[src/rtl/mul_sequencer_if.sv]
// -----------------------------------------------------------------------------
// mul_sequencer_if
// Request/response bundle between the execute stage and the iterative
// multiply sequencer.
//   start   : request pulse/level from execute (sampled only while idle)
//   op      : 00 MUL, 01 UMULH, 10 SMULH, 11 reserved (treated as MUL)
//   a, b    : multiplicand / multiplier
//   stall_E : freeze PC, IF/ID, ID/EX while high
//   busy    : sequencer is not idle
//   done    : one-cycle completion pulse
//   result  : selected product half, held until the next accepted start
// master = execute stage (requester), slave = sequencer.
// -----------------------------------------------------------------------------
interface mul_sequencer_if #(
    parameter int N = 64
);
    logic         start;
    logic [1:0]   op;
    logic [N-1:0] a;
    logic [N-1:0] b;
    logic         stall_E;
    logic         busy;
    logic         done;
    logic [N-1:0] result;

    modport master (
        output start, op, a, b,
        input  stall_E, busy, done, result
    );

    modport slave (
        input  start, op, a, b,
        output stall_E, busy, done, result
    );
endinterface

[src/rtl/mul_sequencer.sv]
// -----------------------------------------------------------------------------
// mul_sequencer
// Multi-cycle N-bit shift-add multiplier for MUL / UMULH / SMULH in the
// execute stage. One multiplier bit is consumed per cycle; the pipeline is
// stalled from the start cycle through FIX, and the result is presented with
// a one-cycle done pulse in DONE.
//
// Ports:
//   clk   : rising-edge clock
//   reset : asynchronous, active-low
//   bus   : mul_sequencer_if.slave (start/op/a/b in; stall_E/busy/done/result out)
//
// Configuration macro:
//   MUL_SIGNED_EN : when defined, SMULH takes operand magnitudes in PREP and
//                   negates the product in FIX. When undefined, the sign path
//                   is absent and op 10 behaves as UMULH. Timing is identical.
// -----------------------------------------------------------------------------
module mul_sequencer #(
    parameter int N = 64
) (
    input  logic           clk,
    input  logic           reset,
    mul_sequencer_if.slave bus
);
    localparam int CW = $clog2(N);

    localparam logic [2:0] S_IDLE = 3'd0;
    localparam logic [2:0] S_PREP = 3'd1;
    localparam logic [2:0] S_RUN  = 3'd2;
    localparam logic [2:0] S_FIX  = 3'd3;
    localparam logic [2:0] S_DONE = 3'd4;

    logic [2:0]     r_state;
    logic [2:0]     w_next;
    logic [1:0]     r_op;
    logic [N-1:0]   r_a;        // multiplicand (magnitude after PREP)
    logic [N-1:0]   r_b;        // multiplier, shifted right each iteration
    logic [2*N-1:0] r_acc;
    logic [CW-1:0]  r_cnt;
    logic           r_sign;
    logic [N-1:0]   r_result;
    logic           r_done;
    logic           r_busy;

    logic [N:0]     w_sum;      // {carry, upper half} after the conditional add
    logic [2*N-1:0] w_prod;
    logic           w_hi_sel;
    logic           w_is_smulh;

`ifdef MUL_SIGNED_EN
    assign w_is_smulh = (r_op == 2'b10);
`else
    assign w_is_smulh = 1'b0;
`endif

    assign w_sum    = r_b[0] ? ({1'b0, r_acc[2*N-1:N]} + {1'b0, r_a})
                             :  {1'b0, r_acc[2*N-1:N]};
    assign w_prod   = r_sign ? (~r_acc + 1'b1) : r_acc;
    // 01 and 10 take the high half; 00 and reserved 11 take the low half.
    assign w_hi_sel = (r_op == 2'b01) || (r_op == 2'b10);

    always_comb begin
        w_next = r_state;
        case (r_state)
            S_IDLE:  if (bus.start) w_next = S_PREP;
            S_PREP:  w_next = S_RUN;
            S_RUN:   if (r_cnt == CW'(N-1)) w_next = S_FIX;
            S_FIX:   w_next = S_DONE;
            S_DONE:  w_next = S_IDLE;
            default: w_next = S_IDLE;
        endcase
    end

    always_ff @(posedge clk or negedge reset) begin
        if (!reset) begin
            r_state  <= S_IDLE;
            r_op     <= 2'b00;
            r_a      <= '0;
            r_b      <= '0;
            r_acc    <= '0;
            r_cnt    <= '0;
            r_sign   <= 1'b0;
            r_result <= '0;
            r_done   <= 1'b0;
            r_busy   <= 1'b0;
        end else begin
            r_state <= w_next;
            r_done  <= (w_next == S_DONE);
            r_busy  <= (w_next != S_IDLE);
            case (r_state)
                S_IDLE: begin
                    if (bus.start) begin
                        r_op <= bus.op;
                        r_a  <= bus.a;
                        r_b  <= bus.b;
                    end
                end
                S_PREP: begin
                    r_acc <= '0;
                    r_cnt <= '0;
`ifdef MUL_SIGNED_EN
                    r_sign <= w_is_smulh & (r_a[N-1] ^ r_b[N-1]);
                    // -2^(N-1) negates to itself, which read unsigned is the
                    // exact magnitude 2^(N-1).
                    if (w_is_smulh) begin
                        r_a <= r_a[N-1] ? (~r_a + 1'b1) : r_a;
                        r_b <= r_b[N-1] ? (~r_b + 1'b1) : r_b;
                    end
`else
                    r_sign <= 1'b0;
`endif
                end
                S_RUN: begin
                    // Add into upper half, then shift {carry, acc} right by one.
                    r_acc <= {w_sum, r_acc[N-1:1]};
                    r_b   <= r_b >> 1;
                    r_cnt <= r_cnt + 1'b1;
                end
                S_FIX: begin
                    r_result <= w_hi_sel ? w_prod[2*N-1:N] : w_prod[N-1:0];
                end
                default: ;
            endcase
        end
    end

    // Combinational IDLE&start term lets the pipeline freeze in the very
    // cycle the request is presented.
    assign bus.stall_E = ((r_state == S_IDLE) && bus.start) ||
                         (r_state == S_PREP) || (r_state == S_RUN) ||
                         (r_state == S_FIX);
    assign bus.busy    = r_busy;
    assign bus.done    = r_done;
    assign bus.result  = r_result;
endmodule

[src/flat_wrapper.sv]
// flat-port wrapper written by rule: the top's interface ports become plain ports
module mul_sequencer_flat 
#(
    parameter int N = 64
)
  (clk, reset, bus_start, bus_op, bus_a, bus_b, bus_stall_E, bus_busy, bus_done, bus_result);
  mul_sequencer_if #(.N(N)) bus_i ();
  input  logic clk;
  input  logic reset;
  input wire logic [$bits(bus_i.start)-1:0] bus_start;
  input wire logic [$bits(bus_i.op)-1:0] bus_op;
  input wire logic [$bits(bus_i.a)-1:0] bus_a;
  input wire logic [$bits(bus_i.b)-1:0] bus_b;
  output wire logic [$bits(bus_i.stall_E)-1:0] bus_stall_E;
  output wire logic [$bits(bus_i.busy)-1:0] bus_busy;
  output wire logic [$bits(bus_i.done)-1:0] bus_done;
  output wire logic [$bits(bus_i.result)-1:0] bus_result;
  assign bus_i.start = bus_start;
  assign bus_i.op = bus_op;
  assign bus_i.a = bus_a;
  assign bus_i.b = bus_b;
  assign bus_stall_E = bus_i.stall_E;
  assign bus_busy = bus_i.busy;
  assign bus_done = bus_i.done;
  assign bus_result = bus_i.result;
  mul_sequencer #(.N(N)) u_core (.clk(clk), .reset(reset), .bus(bus_i));
endmodule
[config.mk]
export PLATFORM = asap7
export DESIGN_NAME = mul_sequencer_flat
export DESIGN_NICKNAME = d
export VERILOG_FILES = /design/src/rtl/mul_sequencer_if.sv /design/src/rtl/mul_sequencer.sv /design/src/flat_wrapper.sv
export SDC_FILE = /design/constraint.sdc
export NUM_CORES = 1
export LEC_CHECK = 0
export BUFFER_PORTS_ARGS = -buffer_cell BUFx2_ASAP7_75t_R
export CORE_ASPECT_RATIO = 1.5
export CORE_MARGIN = 2
export CORE_UTILIZATION = 47
export CORNER = BC
export CTS_BUF_LIST = BUFx8_ASAP7_75t_R
export CTS_CLUSTER_DIAMETER = 20
export CTS_CLUSTER_SIZE = 28
export DETAILED_ROUTE_END_ITERATION = 7
export GPL_TIMING_DRIVEN = 0
export PLACE_DENSITY = 0.67
export SYNTH_ARGS = -nofsm -noshare
export SYNTH_HDL_FRONTEND = slang
export SYNTH_SLANG_ARGS = --single-unit
[constraint.sdc]
# times in ps, capacitances in fF
create_clock -name clk -period 330 [get_ports clk]
set_input_delay 0 -clock clk [delete_from_list [all_inputs] [get_ports clk]]
set_output_delay 0 -clock clk [all_outputs]
set_load 2 [all_outputs]
==> impl_metrics.yaml, run 1 <==
run_status:
  status: "complete, but fails checks"
  violations: "setup timing"
worst_setup_path:
  worst_path_largest_cell_delay_ps: 45
  crit_chain: "BUFx6f > NOR2x2 > FAx1 > MAJx2 > OA211x2 > OR4x1 > AO21x2 > AO221x2 > NAND2x2 > AO211x2 > XNOR2x1 > AO22x1"
  arrival_ps: 389
  crit_path_start_kind: "register"
  crit_required_ps: 382
  worstSetupPathType: "register to register"
  cp_slowest_cell: "DFFASRHQNx1"
  path_max_fanout: 5
  endpoint_kind: "register"
  ff2ff_setup_slack_ps: -6
timing:
  setup_violations: 2
  min_period_ps: 336.1
  timing.final.ws_setup_ps: -6.138
  final.setup_skew_ps: 6.007
  maxSlewViolCount: 0
  hold_violations: 0
  slew_headroom_pct: 12.95
  whs_ps: 3.525
  rsz0062_at_grt: "true"
  fin_crit_sh_pct: 101.9
  clock.fmax_mhz: 2975
  worst_pin_slew_ps: 278.6
clock_tree:
  cts_max_path_buffers: 3
  clk_latency_ps: 67
  cts_buffers: 15
  cts_tree: "done"
  h-tree-depth: 1
  cts-root-buf: "BUFx8"
  cts.sinks: 332
  cts.clk_slew.worst_paths_ps: 26
cells_and_area:
  drive_above_1_share_pct: 44.86
  fill_cells: 3565
  antenna_cells: 0
  final_area_um2: 418.3
  area_growth_pct: 27.26
  nets: 3732
drt:
  wire_per_inst_um: 2.652
  ant_nets: 0
  m2_length_um: 3112
  routed_wirelength_um: 10170
  via_per_inst: 7.551
  dr_wl_m3_um: 5604
  drc: 0
  vias: 28970
  m4WireLength_um: 888
  dr.pass1.iters: 4
  drtIter0Drc: 723
placed_design:
  place_hpwl_um: 7344
  gp_congestion: 0.6463
  place_area_um2: 365.7
  io_buffers: 199
floorplanning:
  core_um2: 690.5
  die-area_um2: 931.3
  io_pins: 200
  rows: 119
  die_height_um: 36.39
  die_w_um: 25.59
  start_util_pct: 47.61
global_route:
  overflow: 0
  grt_pass1_vias: 26050
  grt_pass1_wl_um: 14800
  track_usage_pct: 12.53
  grt_max_degree: 95
yosys:
  yosys_most_used_dff: "DFFASRHQNx1"
  syn_area_per_cell_um2: 0.1388
  yosysSeqAreaShare_pct: 38.28
  ys_types: 48
  synth-seq-cells: 332
  netlist_instances: 2369
  yosysWarnings: 1
  async_reset_ff_share_pct: 100.0
  syn_area_um2: 328.7
power_and_ir_drop:
  max-vdd-ir-drop_uv: 4511
  power.density_nw_per_um2: 4307
  finalPower_uw: 1802
  p_leak_uw: 0.2505
min_path:
  hold_class: "input pin to register"
flow_run:
  maxCapViolCount: 0
[report_power, final]
group | switching (µW) | internal (µW) | total [µW]
logic | 116 | 133 | 249
registers | 0 | 872 | 872
clock network | 467 | 213 | 681
total | 583 | 1220 | 1800
[worst max-delay path, delay by kind of cell, from the launching register on]
family,cells,cell delay (ps)
flip-flops,1,45
AO/OA/AOI/OAI,5,130
buffers and inverters,1,17
AND/OR/NAND/NOR,3,54
XOR/XNOR,1,16
adder cells (fa/ha/maj),2,51
[logic make-up after synthesis]
logic type / count (synthesis) / share of synthesized area, %
compound gates: 730 / 26.61
xor+xnor: 120 / 5.890
fa+ha+maj: 40 / 1.619
buf+inv: 434 / 7.815
flops: 332 / 38.28
other cells: 1 / 0.01331
simple gates: 712 / 19.77
[stage by stage]
step	std cells	utilization, %	setup WS [ps]	setup TNS, ps
after floorplan	2700	-	29.06	0
after global placement	3137	52.81	-153.3	-31280
after detailed placement	3140	52.96	-2.515	-4.202
after CTS	3791	60.07	-2.182	-2.182
after global routing	3836	60.58	-7.568	-17.04
final	3836	60.58	-6.138	-6.169
[state kept, by name, indices dropped and copies added (netlist names)]
signal / cells
u_core.bus.done: 1
u_core.r_state: 2
u_core.r_cnt: 6
u_core.r_acc: 128
u_core.bus.result: 64
u_core.r_op: 2
u_core.bus.busy: 1
u_core.r_b: 64
u_core.r_a: 64
[cells in the final DEF (no fill, tap or decap), drive strengths merged, types with 82 or more instances in the layout]
cell type	Yosys	final
NAND2	147	147
AO21	204	204
OAI22	82	82
AND2	132	132
OA21	108	108
INV	236	238
AO221	90	90
BUF	198	1094
AND3	92	92
TIEHI	1	332
NOR2	132	132
DFFASRHQN	332	332
[cell usage after synthesis, types with 2 or more instances]
cell	instances	area, µm²
AND2x2	132	11.55
AOI221x1	8	1.633
AO32x1	46	5.365
OR4x1	11	1.123
OA211x2	48	5.599
OR3x1	66	5.774
BUFx4f	8	0.9331
AOI211x1	25	4.374
AOI21x1	20	2.333
BUFx2	170	12.39
AO22x1	11	1.443
AND3x1	92	8.048
AOI22x1	2	0.2916
NOR3x1	11	1.764
NOR2x1	132	11.55
AND4x1	64	6.532
OR5x1	2	0.2333
OA22x2	6	0.8748
XOR2x1	4	0.6998
AND5x1	2	0.2333
XOR2x2	72	11.55
BUFx6f	5	0.7290
AND4x2	2	0.2333
AO221x1	89	12.98
AO211x2	15	3.499
NAND2x1	147	12.86
DFFASRHQNx1	332	125.9
OAI21x1	59	6.882
OA21x2	108	11.02
INVx1	236	10.32
XNOR2x2	40	6.415
AO21x1	204	17.85
OR2x2	41	3.587
NAND3x1	8	1.283
BUFx3	15	1.312
XNOR2x1	4	0.6998
MAJx2	39	5.118
OAI22x1	82	11.96
OA31x2	2	0.4374
[worst paths after layout]
| kind | startpoint | end | depth (start not counted) |
|---|---|---|---|
| max in group asynchronous | reset | u_core.bus.result[19]$_DFFE_PN0P_ | 6 |
| max reg2reg | u_core.r_acc[64]$_DFFE_PN0P_ | u_core.r_acc[107]$_DFFE_PN0P_ | 12 |
| min in group asynchronous | reset | u_core.r_b[13]$_DFFE_PN0P_ | 4 |
| min reg2reg | u_core.r_acc[0]$_DFFE_PN0P_ | u_core.r_acc[0]$_DFFE_PN0P_ | 1 |
| max | u_core.r_acc[64]$_DFFE_PN0P_ | u_core.r_acc[107]$_DFFE_PN0P_ | 12 |
| min | bus_a[15] | u_core.r_a[15]$_DFFE_PN0P_ | 7 |
[timing repair]
action | CTS | global route
hold endpoints to repair | 262 | 24
hold buffers | 633 | 38
setup buffers | 1 | 7
gates resized for setup | 1 | 6
pin swaps | 2 | 10
endpoints found under the setup margin | 3 | 11
gates cloned | 0 | 0
[cell type report]
| type | instances | area, µm² | area share, % |
|---|---|---|---|
| Clock buffer | 15 | 2.624 | 0.6273 |
| Multi-Input combinational cell | 1602 | 177.4 | 42.40 |
| Tap cell | 238 | 6.940 | 1.659 |
| Tie cell | 332 | 14.52 | 3.471 |
| Sequential cell | 332 | 125.9 | 30.08 |
| Timing Repair Buffer | 881 | 65.19 | 15.58 |
| Inverter | 236 | 10.34 | 2.471 |
| Buffer | 198 | 15.37 | 3.673 |
| Clock inverter | 2 | 0.1458 | 0.03485 |
[per-layer routing]
metal	vias up	GRT usage [%]	share of wire, %
M7	-	0.04779	0.029
M6	4	0.01976	0.0098
M5	4	4.060	5.5
M4	332	1.699	8.7
M3	2122	29.27	55
M2	16120	25.18	31
M1	10380	-	-
No activity file was read; power rests on OpenSTA's default activity.
==> inputs of run 2 (changes only) <==
- ABC_AREA: not set -> 1
==> run 2 against run 1 <==
Compared with the run above: clock power shrank 1%; global-route usage down 0.50 points; cell count is 7.5% higher; power rose to 6.5 times the previous value; sequential cell count did not move; the run ends with hold timing unresolved; highest routed layer unchanged; hold slack got worse by 5.2 ps.
==> impl_metrics.yaml, run 2 <==
drt:
  ant_nets: 0
  dr.pass1.iters: 4
  via_per_inst: 6.968
  drtIter0Drc: 545
  drc: 0
  wire_per_inst_um: 2.422
  routed_wirelength_um: 9990
  m2_length_um: 3131
  dr_wl_m3_um: 5400
  m4WireLength_um: 1026
  vias: 28750
worst_setup_path:
  rr_startpoint: "u_core.r_a[1]$_DFFE_PN0P_"
  arrival_ps: 367
  path_max_fanout: 4
  cp_slowest_cell: "DFFASRHQNx1"
  worstSetupPathType: "register to register"
  crit_chain: "INVx1 > FAx1 > INVx1 > NAND2x1 > AOI21x1 > NAND2x1 > AOI21x1 > INVx2 > AOI21x1 > NAND2x1 > NAND3x1 > AOI21x1 > OAI21x1"
  crit_required_ps: 383
  crit_path_start_kind: "register"
  worst_r2r_path_depth: 13
  cp.buffers_inverters: 3
  endpoint_kind: "register"
  ff2ff_setup_slack_ps: 16
  path_common_cell: "AOI21x1"
  worst_path_largest_cell_delay_ps: 58
  crit_family: "compound AO/OA/AOI/OAI gates"
  r2r_end: "u_core.r_acc[119]$_DFFE_PN0P_"
timing:
  clock.fmax_mhz: 3185
  final.setup_skew_ps: 6.206
  hold_violations: 2
  setup_violations: 0
  slew_headroom_pct: 13.67
  tns_ps: 0
  maxSlewViolCount: 0
  worst_pin_slew_ps: 276.3
  min_period_ps: 313.9
  fin_crit_sh_pct: 95.13
  rsz0062_at_grt: "false"
  whs_ps: -1.665
floorplanning:
  core_um2: 716.3
  die-area_um2: 962.8
  start_util_pct: 47.69
  io_pins: 200
  die_w_um: 26.01
  rows: 121
  die_height_um: 37.02
yosys:
  syn_area_per_cell_um2: 0.1306
  yosysSeqAreaShare_pct: 36.85
  syn_area_um2: 341.6
  netlist_instances: 2616
  async_reset_ff_share_pct: 100.0
  synth-seq-cells: 332
  ys_types: 38
  yosysTopAreaCell: "DFFASRHQNx1"
  yosysMostFrequentCell: "INVx1"
  synth_top_cell_area_share_pct: 36.85
  ys_top_cells_by_count: "425 x INVx1, 332 x DFFASRHQNx1, 259 x NOR2x1"
  yosys_most_used_dff: "DFFASRHQNx1"
  yosysWarnings: 1
  synth_area_leaders: "DFFASRHQNx1 37%, AOI21x1 7.1%, OAI21x1 6.9%"
clock_tree:
  h-tree-depth: 1
  cts-root-buf: "BUFx8"
  cts_tree: "done"
  cts_buffers: 15
  postCtsSetupBuffers: 0
  clk_latency_ps: 68
  cts-resized-gates: 0
  cts.clk_slew.worst_paths_ps: 23
  cts_max_path_buffers: 3
  postCtsHoldBufs: 683
  cts.sinks: 332
global_route:
  grt_pass1_vias: 26730
  grt_pass1_wl_um: 14890
  grt_max_degree: 112
  track_usage_pct: 12.03
  overflow: 0
cells_and_area:
  drive_above_1_share_pct: 37.57
  top_register: "u_core.r_acc"
  regArea_um2: 125.9
  antenna_cells: 0
  layout_common_cells: "1018 x BUFx2, 425 x INVx1, 332 x DFFASRHQNx1, 332 x TIEHIx1, 259 x NOR2x1"
  fill_cells: 3625
  multi_input_area_um2: 183.9
  final_common_cell: "BUFx2"
  largest_register_ffs: 128
  area_growth_pct: 27.01
  utilization_pct: 60.57
  nets: 4017
placed_design:
  io_buffers: 199
  gp_congestion: 0.6305
  place_hpwl_um: 7149
flow_run:
  maxCapViolCount: 0
run_status:
  violations: "hold timing"
  status: "complete, but fails checks"
power_and_ir_drop:
  max-vdd-ir-drop_uv: 9776
  p_leak_uw: 0.2192
  power.density_nw_per_um2: 27080
min_path:
  hold_class: "input pin to async pin"
run 2: cell types whose count changed in the layout (fill, tap and decap cells not counted), moves of 57 or more:
cell	before	now
NAND2x1	146	235
AND3x1	92	4
OR3x1	65	1
NOR2x1	131	259
OAI21x1	59	203
OA21x2	108	15
AO22x1	11	68
AOI21x1	20	209
INVx1	235	425
AND4x1	64	1
run 2: worst max path at each step:
stage,startpoint,end,cells after the start
global placement,reset,u_core.r_a[34]$_DFFE_PN0P_,1
floorplan,u_core.r_a[1]$_DFFE_PN0P_,u_core.r_acc[99]$_DFFE_PN0P_,13
finish,u_core.r_a[1]$_DFFE_PN0P_,u_core.r_acc[119]$_DFFE_PN0P_,13
global route,u_core.r_a[1]$_DFFE_PN0P_,u_core.r_acc[119]$_DFFE_PN0P_,13
CTS,u_core.r_a[1]$_DFFE_PN0P_,u_core.r_acc[99]$_DFFE_PN0P_,13
detailed placement,u_core.r_a[1]$_DFFE_PN0P_,u_core.r_acc[99]$_DFFE_PN0P_,13
run 2: metrics by stage:
stage / total power [µW] / setup WS, ps / hold slack [ps] / instance area, µm² / instances
after floorplan: 9202 / 61.55 / -16.90 / 356.0 / 2947
after detailed placement: 10370 / 23.98 / 3.580 / 378.8 / 3391
final: 11750 / 16.08 / -1.665 / 433.8 / 4125
after CTS: 11610 / 16.88 / -20.29 / 431.3 / 4091
after global routing: 12130 / 6.355 / -0.7172 / 433.8 / 4125
after global placement: 10320 / -131.8 / 14.80 / 377.6 / 3388
run 2: area by class of cell:
| type | instances | share of cell area [%] |
|---|---|---|
| plain buffers | 138 | 2.705 |
| clock buffers | 15 | 0.6049 |
| clock inverters | 2 | 0.03361 |
| inverters | 450 | 4.621 |
| multi-input cells | 1695 | 42.39 |
| flip-flops and latches | 332 | 29.01 |
| well taps | 242 | 1.627 |
| tie cells | 332 | 3.347 |
| repair buffers | 919 | 15.66 |
run 2: power by group:
group	total (µW)	leakage, µW	internal (µW)	switching (µW)
clock	672	0.00238	213	459
combinational	8410	0.180	3410	5000
sequential	2670	0.0365	2150	512
total	11700	0.219	5770	5970
run 2: routing by layer:
layer | part of all wire [%] | track usage (%)
M2 | 31 | 24.54
M3 | 54 | 27.53
M4 | 10 | 2.693
M5 | 4.3 | 3.277
M6 | 0 | 0
M7 | 0.010 | 0
run 2: cells by family (layout without fill, tap and decap cells):
group | count (synthesis) | count (layout) | share of synthesized area [%]
buffers and inverters | 588 | 1524 | 9.306
DFF | 332 | 332 | 36.85
xor gates and xnor gates | 84 | 84 | 3.961
and+or+nand+nor | 734 | 734 | 20.57
AOI/OAI and AO/OA | 869 | 869 | 28.97
other | 1 | 332 | 0.01281
adders and majority gates | 8 | 8 | 0.3287
run 2: tightest hold or removal path, delay by kind of cell:
kind	cells	cell delay, ps
buf+inv	4	99
==> inputs of run 3 (changes only) <==
- CORE_UTILIZATION: 47 -> 32
- PLACE_DENSITY: 0.67 -> 0.58
==> run 3 against run 2 <==
Compared with the run above: final area increased by 1.5%; critical path depth stayed put; non-clock buffer count grew 43; combinational power shrank 0.5%; core utilization is 19 points lower; worst setup slack improved by 0.59 ps; clock-buffer cell count stayed put; power fell by 0.34%; the flow now finishes without violations.
==> impl_metrics.yaml, run 3 (synthesis gave the netlist of run 2 again) <==
drt:
  vias: 27820
  routed_wirelength_um: 9967
  drtIter0Drc: 494
  ant_nets: 0
  dr.pass1.iters: 4
  drc: 0
  via_per_inst: 6.479
  wire_per_inst_um: 2.321
clock_tree:
  postCtsSetupBuffers: 0
  postCtsHoldBufs: 710
  cts_max_path_buffers: 3
  cts.clk_slew.worst_paths_ps: 23
  cts-root-buf: "BUFx8"
  h-tree-depth: 1
  cts.sinks: 332
  clk_latency_ps: 69
  cts_tree: "done"
  cts-resized-gates: 0
  cts_buffers: 15
placed_design:
  place_hpwl_um: 7593
  pre_cts_slack_ps: 21.33
  gp_congestion: 0.6454
  io_buffers: 199
  dp.cells: 3517
run_status:
  status: "finished clean"
global_route:
  grt_pass1_vias: 25210
  track_usage_pct: 8.599
  grt_pass1_wl_um: 14640
  grt_max_degree: 97
  overflow: 0
timing:
  min_period_ps: 313.3
  final.setup_skew_ps: 7.564
  worst_pin_slew_ps: 272.1
  timing.final.ws_setup_ps: 16.66
  setup_violations: 0
  slew_headroom_pct: 14.95
  clock.fmax_mhz: 3191
  fin_crit_sh_pct: 94.95
  maxSlewViolCount: 0
  whs_ps: 4.041
  rsz0062_at_grt: "false"
  hold_violations: 0
cells_and_area:
  finalNonFillerCells: 4294
  multi_input_area_um2: 183.9
  antenna_cells: 0
  drive_above_1_share_pct: 38.26
  fill_cells: 5617
  nets: 4060
  top_register: "u_core.r_acc"
  largest_register_ffs: 128
  final_common_cell: "BUFx2"
  regArea_um2: 125.9
  layout_common_cells: "1061 x BUFx2, 425 x INVx1, 332 x DFFASRHQNx1, 332 x TIEHIx1, 259 x NOR2x1"
  area_growth_pct: 28.97
power_and_ir_drop:
  power.density_nw_per_um2: 26580
  p_leak_uw: 0.2209
  finalPower_uw: 11710
  max-vdd-ir-drop_uv: 6074
worst_setup_path:
  worst_path_largest_cell_delay_ps: 59
  crit_required_ps: 386
  endpoint_kind: "register"
  crit_family: "compound AO/OA/AOI/OAI gates"
  crit_chain: "INVx1 > FAx1 > INVx1 > NAND2x1 > AOI21x1 > NAND2x1 > AOI21x1 > INVx2 > AOI21x1 > NAND2x1 > AOI21x1 > NOR3x1 > OAI21x1"
  cp.buffers_inverters: 3
  path_max_fanout: 4
  path_common_cell: "AOI21x1"
  arrival_ps: 369
  crit_path_start_kind: "register"
  worstSetupPathType: "register to register"
  cp_slowest_cell: "DFFASRHQNx1"
floorplanning:
  die_height_um: 44.01
  start_util_pct: 32.33
  die_w_um: 30.68
  core_um2: 1057
  io_pins: 200
  rows: 147
  die-area_um2: 1350
min_path:
  hold_class: "input pin to register"
flow_run:
  maxCapViolCount: 0
## run 3: cell count changes in the layout (fill, tap and decap cells not counted)
cell	previous run	this run
BUFx2	1018	1061
BUFx16f	2	3
BUFx24	1	0
## run 3: cell type report
class                   count  share of cell area, %
repair buffers            962                  16.11
multi-input cells        1695                  41.74
clock inverters             2                0.03310
well taps                 368                  2.436
plain buffers             138                  2.664
clock buffers              15                 0.5958
tie cells                 332                  3.296
flip-flops and latches    332                  28.57
inverters                 450                  4.551
## run 3: stage by stage
step | util, % | instance area (µm²) | setup TNS (ps)
detailed placement | 36.19 | 382.3 | 0
global route | 41.69 | 440.5 | 0
global placement | 36.08 | 381.3 | -35959
floorplan | - | 356.0 | 0
finish | 41.69 | 440.5 | 0
CTS | 41.35 | 436.9 | 0
## run 3: metal layers
metal  global-route usage [%]  vias to the layer above  routed length, µm
M6                          0                        2                  0
M1                          -                    10750                  -
M2                      17.95                    15640               3560
M5                      1.706                        2                274
M7                          0                        -                  1
M3                      19.89                     1289               5453
M4                      1.665                      136                677
## run 3: path summary, 6_finish.rpt
check	cells after the start	to	slack, ps	startpoint
max	13	u_core.r_acc[127]$_DFFE_PN0P_	17	u_core.r_a[1]$_DFFE_PN0P_
min	7	u_core.r_a[23]$_DFFE_PN0P_	4	bus_a[23]
max reg2reg	13	u_core.r_acc[127]$_DFFE_PN0P_	17	u_core.r_a[1]$_DFFE_PN0P_
min reg2reg	1	u_core.bus.result[20]$_DFFE_PN0P_	40	u_core.bus.result[20]$_DFFE_PN0P_
max in group asynchronous	6	u_core.r_b[29]$_DFFE_PN0P_	110	reset
min in group asynchronous	4	u_core.bus.result[47]$_DFFE_PN0P_	5	reset
## run 3: worst register-to-register path, stage by stage, from the launching register on
cell and delay (ps):
DFFASRHQNx1 59, INVx1 29, FAx1 27, INVx1 18
NAND2x1 11, AOI21x1 19, NAND2x1 20, AOI21x1 24
INVx2 14, AOI21x1 26, NAND2x1 19, AOI21x1 16
NOR3x1 12, OAI21x1 10
## run 3: report_power, final
group,switching [µW],internal [µW]
clock network,468,213
logic,4960,3410
registers,503,2150
total,5930,5780
